--- src/rtl/blft_param.sv ---
// Parametrised bilateral filter: K x K range/spatial weighted window over a 2^ROW_BITS x 2^COL_BITS
// 8-bit image, edge-clamped reads through a combinational memory port, sequential 8-step divider.
module blft_param #(
  parameter int COL_BITS = 8,
  parameter int ROW_BITS = 8,
  parameter int RADIUS   = 2,
  parameter int WBITS    = 6,
  parameter int RSHIFT   = 3
) (
  input  logic                         clk,
  input  logic                         rst,
  input  logic                         in_valid,
  input  logic [7:0]                   in_data,
  input  logic                         bypass,
  output logic [ROW_BITS+COL_BITS-1:0] in_addr,
  output logic                         out_valid,
  output logic [ROW_BITS+COL_BITS-1:0] out_addr,
  output logic [7:0]                   out_data,
  output logic                         finish
);
  localparam int AW      = ROW_BITS + COL_BITS;
  localparam int K       = 2 * RADIUS + 1;
  localparam int KK      = K * K;
  localparam int KW      = $clog2(K);
  localparam int SW      = WBITS + $clog2(KK);
  localparam int SWP     = SW + 8;
  localparam int ROW_MAX = (1 << ROW_BITS) - 1;
  localparam int COL_MAX = (1 << COL_BITS) - 1;
  localparam logic [WBITS-1:0] WMAX = '1;

  typedef enum logic [2:0] {IDLE, CENTER, ACC, DIV, OUT, DONE} state_t;

  state_t           state_reg, state_next;
  logic [AW-1:0]    pix_reg, pix_next;
  logic [KW-1:0]    wy_reg, wy_next, wx_reg, wx_next;
  logic [7:0]       c_reg, c_next;
  logic [SW-1:0]    sum_w_reg, sum_w_next;
  logic [SWP-1:0]   sum_wp_reg, sum_wp_next;
  logic [SWP-1:0]   rem_reg, rem_next, den_reg, den_next;
  logic [6:0]       q_reg, q_next;
  logic [2:0]       cnt_reg, cnt_next;
  logic [AW-1:0]    in_addr_reg, in_addr_next, out_addr_reg, out_addr_next;
  logic             out_valid_reg, out_valid_next, finish_reg, finish_next;
  logic [7:0]       out_data_reg, out_data_next;

  function automatic logic [AW-1:0] win_addr(input logic [AW-1:0] pix,
                                             input logic [KW-1:0] oy, input logic [KW-1:0] ox);
    int r, c;
    r = int'(pix[AW-1:COL_BITS]) + int'(oy) - RADIUS;
    c = int'(pix[COL_BITS-1:0]) + int'(ox) - RADIUS;
    if (r < 0) r = 0; else if (r > ROW_MAX) r = ROW_MAX;
    if (c < 0) c = 0; else if (c > COL_MAX) c = COL_MAX;
    return {r[ROW_BITS-1:0], c[COL_BITS-1:0]};
  endfunction

  // Weight of the pixel currently on in_data for window position (wy_reg, wx_reg).
  logic [7:0]         diff;
  logic [WBITS+7:0]   dsh;
  logic [WBITS-1:0]   rw, w;
  logic [WBITS+7:0]   wp;
  logic [SW-1:0]      acc_w;
  logic [SWP-1:0]     acc_wp;
  logic               near, last_read, ge;
  logic [KW-1:0]      nwy, nwx;
  logic [AW-1:0]      pix_inc, centre_next;
  int                 dya, dxa;

  always_comb begin
    diff = (in_data >= c_reg) ? in_data - c_reg : c_reg - in_data;
    dsh  = (WBITS+8)'(diff >> RSHIFT);
    rw   = (dsh >= (WBITS+8)'(WMAX)) ? '0 : WMAX - dsh[WBITS-1:0];
    dya  = int'(wy_reg) - RADIUS;
    dxa  = int'(wx_reg) - RADIUS;
    if (dya < 0) dya = -dya;
    if (dxa < 0) dxa = -dxa;
    near   = (dya + dxa) <= RADIUS;
    w      = near ? rw : rw >> 1;
    wp     = w * in_data;
    acc_w  = sum_w_reg + SW'(w);
    acc_wp = sum_wp_reg + SWP'(wp);
    last_read = (wy_reg == KW'(K-1)) && (wx_reg == KW'(K-1));
    if (wx_reg == KW'(K-1)) begin
      nwy = wy_reg + 1'b1;
      nwx = '0;
    end else begin
      nwy = wy_reg;
      nwx = wx_reg + 1'b1;
    end
    ge      = rem_reg >= den_reg;
    pix_inc = pix_reg + 1'b1;
    // After the final pixel the address simply stays where the last read left it.
    centre_next = (&pix_reg) ? pix_reg : pix_inc;
  end

  always_comb begin
    state_next     = state_reg;
    pix_next       = pix_reg;
    wy_next        = wy_reg;
    wx_next        = wx_reg;
    c_next         = c_reg;
    sum_w_next     = sum_w_reg;
    sum_wp_next    = sum_wp_reg;
    rem_next       = rem_reg;
    den_next       = den_reg;
    q_next         = q_reg;
    cnt_next       = cnt_reg;
    in_addr_next   = in_addr_reg;
    out_valid_next = 1'b0;
    out_addr_next  = out_addr_reg;
    out_data_next  = out_data_reg;
    finish_next    = finish_reg;
    unique case (state_reg)
      IDLE: state_next = CENTER;
      CENTER: begin
        sum_w_next  = '0;
        sum_wp_next = '0;
        if (in_valid) begin
          c_next = in_data;
          if (bypass) begin
            state_next     = OUT;
            out_valid_next = 1'b1;
            out_addr_next  = pix_reg;
            out_data_next  = in_data;
            in_addr_next   = centre_next;
          end else begin
            state_next   = ACC;
            wy_next      = '0;
            wx_next      = '0;
            in_addr_next = win_addr(pix_reg, '0, '0);
          end
        end
      end
      ACC: if (in_valid) begin
        sum_w_next  = acc_w;
        sum_wp_next = acc_wp;
        if (last_read) begin
          // Rounding bias folded into the dividend; divisor pre-aligned to quotient bit 7.
          state_next   = DIV;
          rem_next     = acc_wp + SWP'(acc_w >> 1);
          den_next     = SWP'(acc_w) << 7;
          q_next       = '0;
          cnt_next     = '0;
          in_addr_next = centre_next;
        end else begin
          wy_next      = nwy;
          wx_next      = nwx;
          in_addr_next = win_addr(pix_reg, nwy, nwx);
        end
      end
      DIV: begin
        rem_next = ge ? rem_reg - den_reg : rem_reg;
        den_next = den_reg >> 1;
        q_next   = {q_reg[5:0], ge};
        cnt_next = cnt_reg + 1'b1;
        if (cnt_reg == 3'd7) begin
          state_next     = OUT;
          out_valid_next = 1'b1;
          out_addr_next  = pix_reg;
          out_data_next  = {q_reg, ge};
        end
      end
      OUT: begin
        if (&pix_reg) begin
          state_next  = DONE;
          finish_next = 1'b1;
        end else begin
          pix_next   = pix_inc;
          state_next = CENTER;
        end
      end
      default: ;
    endcase
  end

  always_ff @(posedge clk) begin
    if (rst) begin
      state_reg     <= IDLE;
      pix_reg       <= '0;
      wy_reg        <= '0;
      wx_reg        <= '0;
      c_reg         <= '0;
      sum_w_reg     <= '0;
      sum_wp_reg    <= '0;
      rem_reg       <= '0;
      den_reg       <= '0;
      q_reg         <= '0;
      cnt_reg       <= '0;
      in_addr_reg   <= '0;
      out_valid_reg <= 1'b0;
      out_addr_reg  <= '0;
      out_data_reg  <= '0;
      finish_reg    <= 1'b0;
    end else begin
      state_reg     <= state_next;
      pix_reg       <= pix_next;
      wy_reg        <= wy_next;
      wx_reg        <= wx_next;
      c_reg         <= c_next;
      sum_w_reg     <= sum_w_next;
      sum_wp_reg    <= sum_wp_next;
      rem_reg       <= rem_next;
      den_reg       <= den_next;
      q_reg         <= q_next;
      cnt_reg       <= cnt_next;
      in_addr_reg   <= in_addr_next;
      out_valid_reg <= out_valid_next;
      out_addr_reg  <= out_addr_next;
      out_data_reg  <= out_data_next;
      finish_reg    <= finish_next;
    end
  end

  assign in_addr   = in_addr_reg;
  assign out_valid = out_valid_reg;
  assign out_addr  = out_addr_reg;
  assign out_data  = out_data_reg;
  assign finish    = finish_reg;
endmodule

--- config.mk ---
export PLATFORM = asap7
export DESIGN_NAME = blft_param
export DESIGN_NICKNAME = d
export VERILOG_FILES = /design/src/rtl/blft_param.sv
export SDC_FILE = /design/constraint.sdc
export NUM_CORES = 1
export LEC_CHECK = 0
export BUFFER_PORTS_ARGS = -buffer_cell BUFx2_ASAP7_75t_R
export CAP_MARGIN = 30
export CORE_AREA = 2 2 24.1 19.9
export CORNER = TC
export DETAILED_ROUTE_END_ITERATION = 6
export DIE_AREA = 0 0 26.1 21.9
export PLACE_DENSITY = 0.7
export SLEW_MARGIN = 25
export SYNTH_ARGS = -nofsm -noshare
export SYNTH_HDL_FRONTEND = slang
export SYNTH_SLANG_ARGS = --single-unit
--- constraint.sdc ---
# times in ps, capacitances in fF
create_clock -name clk -period 1545 [get_ports clk]
set_input_delay 154.5 -clock clk [delete_from_list [all_inputs] [get_ports clk]]
set_output_delay 154.5 -clock clk [all_outputs]
set_load 1 [all_outputs]
==> results of run 1 <==
[critical path, delay by kind of cell]
| family | cells | cell delay (ps) |
|---|---|---|
| XOR/XNOR | 3 | 138 |
| AO/OA/AOI/OAI | 9 | 247 |
| adder cells (fa/ha/maj) | 5 | 306 |
| AND/OR/NAND/NOR | 10 | 337 |
| buffers and inverters | 3 | 83 |
[cell usage after synthesis (4+ instances only)]
library cell | instances | area (µm²)
AO22x1 | 9 | 1.18
AND3x1 | 49 | 4.29
AOI22x1 | 4 | 0.583
MAJx2 | 26 | 3.41
OR3x1 | 81 | 7.09
AO221x1 | 19 | 2.77
NOR2x1 | 75 | 6.56
DFFHQNx1 | 152 | 44.3
BUFx2 | 106 | 7.73
AO21x1 | 94 | 8.22
OAI21x1 | 23 | 2.68
AND2x2 | 105 | 9.19
BUFx3 | 5 | 0.437
NOR3x1 | 4 | 0.642
OR2x2 | 45 | 3.94
XOR2x2 | 28 | 4.49
AO32x1 | 6 | 0.700
XNOR2x2 | 101 | 16.2
OA21x2 | 76 | 7.76
AOI21x1 | 31 | 3.62
AOI211x1 | 35 | 6.12
AND4x1 | 19 | 1.94
OAI22x1 | 10 | 1.46
OR5x1 | 9 | 1.05
FAx1 | 47 | 9.59
NAND2x1 | 114 | 9.97
OA22x2 | 6 | 0.875
OA222x2 | 8 | 1.40
OA211x2 | 87 | 10.1
OR4x1 | 14 | 1.43
INVx1 | 198 | 8.66
[cells in the final DEF (no fill, tap or decap), types with 52 or more instances in the layout]
cell type	Yosys	layout
NAND2x1	114	114
OR3x1	81	81
INVx1	198	197
NOR2x1	75	75
BUFx2	106	52
OA211x2	87	87
XNOR2x2	101	101
AND2x2	105	105
DFFHQNx1	152	152
OA21x2	76	76
AO21x1	94	94
[report_power, final]
group	switching (mW)	internal [mW]	total, mW
combinational	0.307	0.297	0.605
clock	0.0675	0.0877	0.155
sequential	0.0132	0.138	0.151
[final cells by class]
type	instances	area share, %
Sequential cell	152	21.9
Multi-Input combinational cell	1149	65.0
Clock inverter	14	1.51
Inverter	199	4.32
Timing Repair Buffer	62	2.59
Clock buffer	18	2.84
Tap cell	130	1.87
[kinds of logic after synthesis]
logic type               share of synthesized area, %
AND/OR/NAND/NOR                                  24.5
XOR/XNOR                                         11.1
adder cells (fa/ha/maj)                          6.74
flip-flops                                       23.0
AO/OA/AOI/OAI                                    25.8
buffers and inverters                            8.90
[per-layer routing]
layer  up-vias  GRT usage [%]  wire length [µm]
M1        5303              -                 -
M2        7832           23.3              1780
M3         882           15.2              1800
M4          61           2.76               504
M5           0           1.23                42
M6           0              0                 0
M7           -              0                 0
[path summary, 6_finish.rpt]
check / start / endpoint / slack [ps] / cells after the start
hold reg to reg: q_reg[6] / q_reg[6] / 58 / 1
hold / removal: q_reg[6] / q_reg[6] / 58 / 1
setup / recovery: in_data[7] / rem_reg[17] / 338 / 30
setup reg to reg: wx_reg[1] / rem_reg[17] / 364 / 28
==> results.yml, run 1 <==
floorplanning:
  core.rowCount: 65
  core_area_um2: 387
  io_pins: 54
  start_util_pct: 49.9
  die_h_um: 21.9
  die_w_um: 26.1
  dieArea_um2: 572
critical_path:
  cp_data_required_time_ps: 1614
  cp_slowest_cell: "FAx1"
  crit_path_max_fanout: 14
  arrival_ps: 1275
  slowest_delay_ps: 98
  crit_path_start_kind: "input port"
  worst_setup_path_end_kind: "flip-flop"
  worstSetupPathType: "input port to flip-flop"
clock_network:
  cts_resized: 0
  cts_tree: "built"
  postCtsSetupRepairBufs: 0
  path_clk_slew_ps: 15
  clock_path_buffers: 2
  hold_buffers: 0
  cts_buffers: 17
  cts_sinks: 152
  clk_latency_ps: 84
  htree_num_levels: 4
  clockRootBuffer: "BUFx8"
power:
  peakVddDrop_uv: 2420
  p_total_mw: 0.911
  static-leakage-power_nw: 194
  power_density_nw_per_um2: 4500
logic_synthesis:
  ys_async_sr_fraction_pct: 0
  synth_area_per_cell_um2: 0.120
  yosys_warnings: 1
  synth_fp_nets: 1672
  yosys_register_bits: 152
  synth_ff_type: "DFFHQNx1"
  synth-seq-area-share_pct: 23.0
  syn_inst: 1613
  synth_area_um2: 193
  ys_types: 46
timing:
  finalHoldViolations: 0
  finalSetupTns_ps: 0
  finalSetupViolations: 0
  rsz0062_at_grt: "false"
  min_period_over_period_pct: 78.1
  setup_slack_ps: 338
  skew_ps: 8.43
  fin_hold_ws_ps: 57.8
  drv_slew: 0
  tightest_slew_ps: 212
  fmax_mhz: 829
  slew_headroom_pct: 33.8
  layout_min_cycle_time_ps: 1207
route:
  drc_errors: 0
  routed_wl_um: 4130
  drt_iter0_drc: 329
  ant_nets: 0
  avgRoutedWirePerCell_um: 2.40
  vias: 14100
  via_per_inst: 8.17
  drtPass1Iterations: 4
global_routing:
  overflow: 0
  grt_pass1_vias: 12300
  grt_util_all_layers_pct: 8.67
  grt_pass1_wl_um: 6480
  grt_max_degree: 55
place:
  dp.cells: 1690
  dp_slack_ps: 264
  io_buffers: 53
  routabilityCongestion: 0.583
  hpwl_um: 3050
  dpl_cell_area_um2: 193
cells_and_area:
  final_area_um2: 202
  final_cells: 1724
  register_area_um2: 44.3
  drive_above_1_share_pct: 37.0
  fillers: 1961
  area_growth_pct: 4.87
  fin_util_pct: 52.3
  antenna_cells: 0
  fin_nets: 1640
  multiInputGateArea_um2: 131
flow_run:
  cap_violations: 0
min_path:
  hp-class: "flip-flop to flip-flop"
outcome:
  status: "complete, no violations"
(Power assumes the default switching activity.)
==> run 2, diff against run 1 <==
- ABC_AREA: not set -> 1
- CORE_AREA: 2 2 24.1 19.9 -> 2 2 23.9 19.7
- DIE_AREA: 0 0 26.1 21.9 -> 0 0 25.9 21.7
- clock period: 1545 -> 1230 ps (I/O delays scaled with it)
==> run 2 against run 1 <==
  * Clock-buffer cell count increased by 7
  * Area after synthesis decreased by 2.3%
  * Design area down 0.72%
  * Worst setup slack worse by 270 ps
  * Core utilization is 0.96 points higher
  * Routed wire length fell by 5.3%
  * Sequential share of layout area up 0.16 points
  * Die area down 1.7%
  * Flip-flop and latch count did not move
  * Critical path depth increased by 7
  * Final cell count increased by 5.8%
==> results.yml, run 2 <==
clock_network:
  cts_buffers: 17
  cts_tree: "built"
  clockRootBuffer: "BUFx8"
  postCtsSetupRepairBufs: 0
  htree_num_levels: 4
  hold_buffers: 0
  clock_path_buffers: 2
  clk_latency_ps: 82
  cts_resized: 0
  path_clk_slew_ps: 15
  cts_sinks: 152
logic_synthesis:
  synth_top_area_share_pct: 23.5
  synthTopCellsByArea: "DFFHQNx1 (24%), OA21x2 (7.9%), NOR2x1 (7.8%)"
  yosys_register_bits: 152
  synth_ff_type: "DFFHQNx1"
  ys_types: 40
  synth_area_um2: 188
  yosys_warnings: 1
  yosysTopAreaCell: "DFFHQNx1"
  synth_fp_nets: 1729
  synth-seq-area-share_pct: 23.5
  synthMostInstantiatedCell: "INVx1"
  yosys-top-cells-count: "INVx1 (287), NOR2x1 (168), DFFHQNx1 (152)"
  synth_area_per_cell_um2: 0.113
  ys_async_sr_fraction_pct: 0
  syn_inst: 1670
timing:
  tightest_slew_ps: 205
  fmax_mhz: 864
  drv_slew: 0
  finalSetupViolations: 0
  slew_headroom_pct: 35.9
  skew_ps: 7.18
  layout_min_cycle_time_ps: 1157
  finalHoldViolations: 0
  rsz0062_at_grt: "false"
  min_period_over_period_pct: 94.1
min_path:
  worstHoldStart: "rem_reg[10]"
  min_to: "rem_reg[10]"
  hp-class: "flip-flop to flip-flop"
  hold-path-cell-count: 1
place:
  dp.cells: 1790
  io_buffers: 53
  hpwl_um: 3000
  routabilityCongestion: 0.579
  dpl_cell_area_um2: 191
global_routing:
  grt_max_degree: 84
  overflow: 0
  grt_pass1_vias: 12200
  grt_util_all_layers_pct: 8.31
  grt_pass1_wl_um: 6200
cells_and_area:
  fin_nets: 1742
  final_area_um2: 201
  register_area_um2: 44.3
  final_common_cell: "INVx1"
  multiInputGateArea_um2: 125
  antenna_cells: 0
  final_cells: 1824
  drive_above_1_share_pct: 30.4
  fillers: 1922
  area_growth_pct: 6.57
  final_cell_mix: "INVx1 (286), NOR2x1 (168), DFFHQNx1 (152), OA21x2 (145), AO21x1 (145)"
floorplanning:
  io_pins: 54
  start_util_pct: 50.0
  core_area_um2: 377
  die_h_um: 21.7
  dieArea_um2: 562
  die_w_um: 25.9
  core.rowCount: 64
route:
  drt_iter0_drc: 347
  avgRoutedWirePerCell_um: 2.15
  drc_errors: 0
  drt-m2-wl_um: 1680
  routed_wl_um: 3920
  drtPass1Iterations: 5
  ant_nets: 0
  vias: 13700
  via_per_inst: 7.51
  wl_m3_um: 1760
  route.m4.wl_um: 419
critical_path:
  crit_path_max_fanout: 12
  worst_setup_path_end_kind: "flip-flop"
  path_common_cell: "INVx1"
  cp_data_required_time_ps: 1285
  crit_path_start_kind: "input port"
  r2r_slack_ps: 80
  cp_slowest_cell: "FAx1"
  slowest_delay_ps: 102
  regToRegStartpoint: "c_reg[4]"
  worstSetupPathType: "input port to flip-flop"
  arrival_ps: 1212
  r2r_end: "rem_reg[18]"
  reg2regPathDepth: 36
flow_run:
  cap_violations: 0
outcome:
  status: "complete, no violations"
run 2: cell count changes after synthesis, sizes merged, moves of 57 or more:
cell,change
OA211,-61
INV,+90
OR3,-65
OA21,+69
XNOR2,-78
AOI21,+57
NOR2,+96
run 2: kinds of logic (layout without fill, tap and decap cells):
kind of cell	Yosys count	in the layout	share of synthesized area, %
xor gates and xnor gates	95	95	8.12
AOI/OAI and AO/OA	526	526	30.1
and+or+nand+nor	485	485	23.2
DFF	152	152	23.5
adders and majority gates	48	48	5.16
buffers and inverters	364	390	9.90
run 2: per-layer routing:
layer / GRT usage (%) / vias up / part of all wire, %
M2: 21.6 / 7564 / 43
M1: - / 5328 / -
M4: 2.34 / 63 / 11
M5: 1.43 / 0 / 1.4
M3: 15.1 / 752 / 45
M6: 0 / 0 / 0
M7: 0 / - / 0
run 2: worst max-delay path by stage:
stage	from	cells past startpoint	to
finish	in_data[1]	37	rem_reg[18]
global route	in_data[1]	37	rem_reg[18]
CTS	in_data[1]	37	rem_reg[18]
detailed placement	in_data[1]	36	rem_reg[17]
global placement	in_data[1]	37	rem_reg[17]
floorplan	in_data[4]	38	rem_reg[17]
run 2: cell type report:
class,count,area share (%)
clock buffer,25,3.91
clock inverter,7,0.450
inverter,289,6.32
multi-input combinational,1154,62.5
sequential,152,22.1
tap,128,1.86
timing repair buffer,69,2.91
run 2: stage by stage:
stage / setup WS [ps] / hold slack (ps) / util, % / TNS (ps)
3_3_place_gp: 17.4 / 58.2 / 50.7 / 0
2_1_floorplan: 82.7 / 54.5 / - / 0
3_5_place_dp: -4.52 / 58.5 / 50.8 / -4.52
4_1_cts: 76.5 / 58.6 / 53.1 / 0
5_1_grt: 22.1 / 59.6 / 53.3 / 0
6_report: 73.0 / 57.8 / 53.3 / 0
run 2: critical path: cells and delay by family:
family	cells	cell delay, ps
AOI/OAI and AO/OA	13	318
and+or+nand+nor	11	293
xor gates and xnor gates	2	85
buffers and inverters	7	127
adders and majority gates	4	256
Power of run 2 is not shown: default switching activity piles up to over one toggle a cycle in this logic, so the estimate is an artifact.
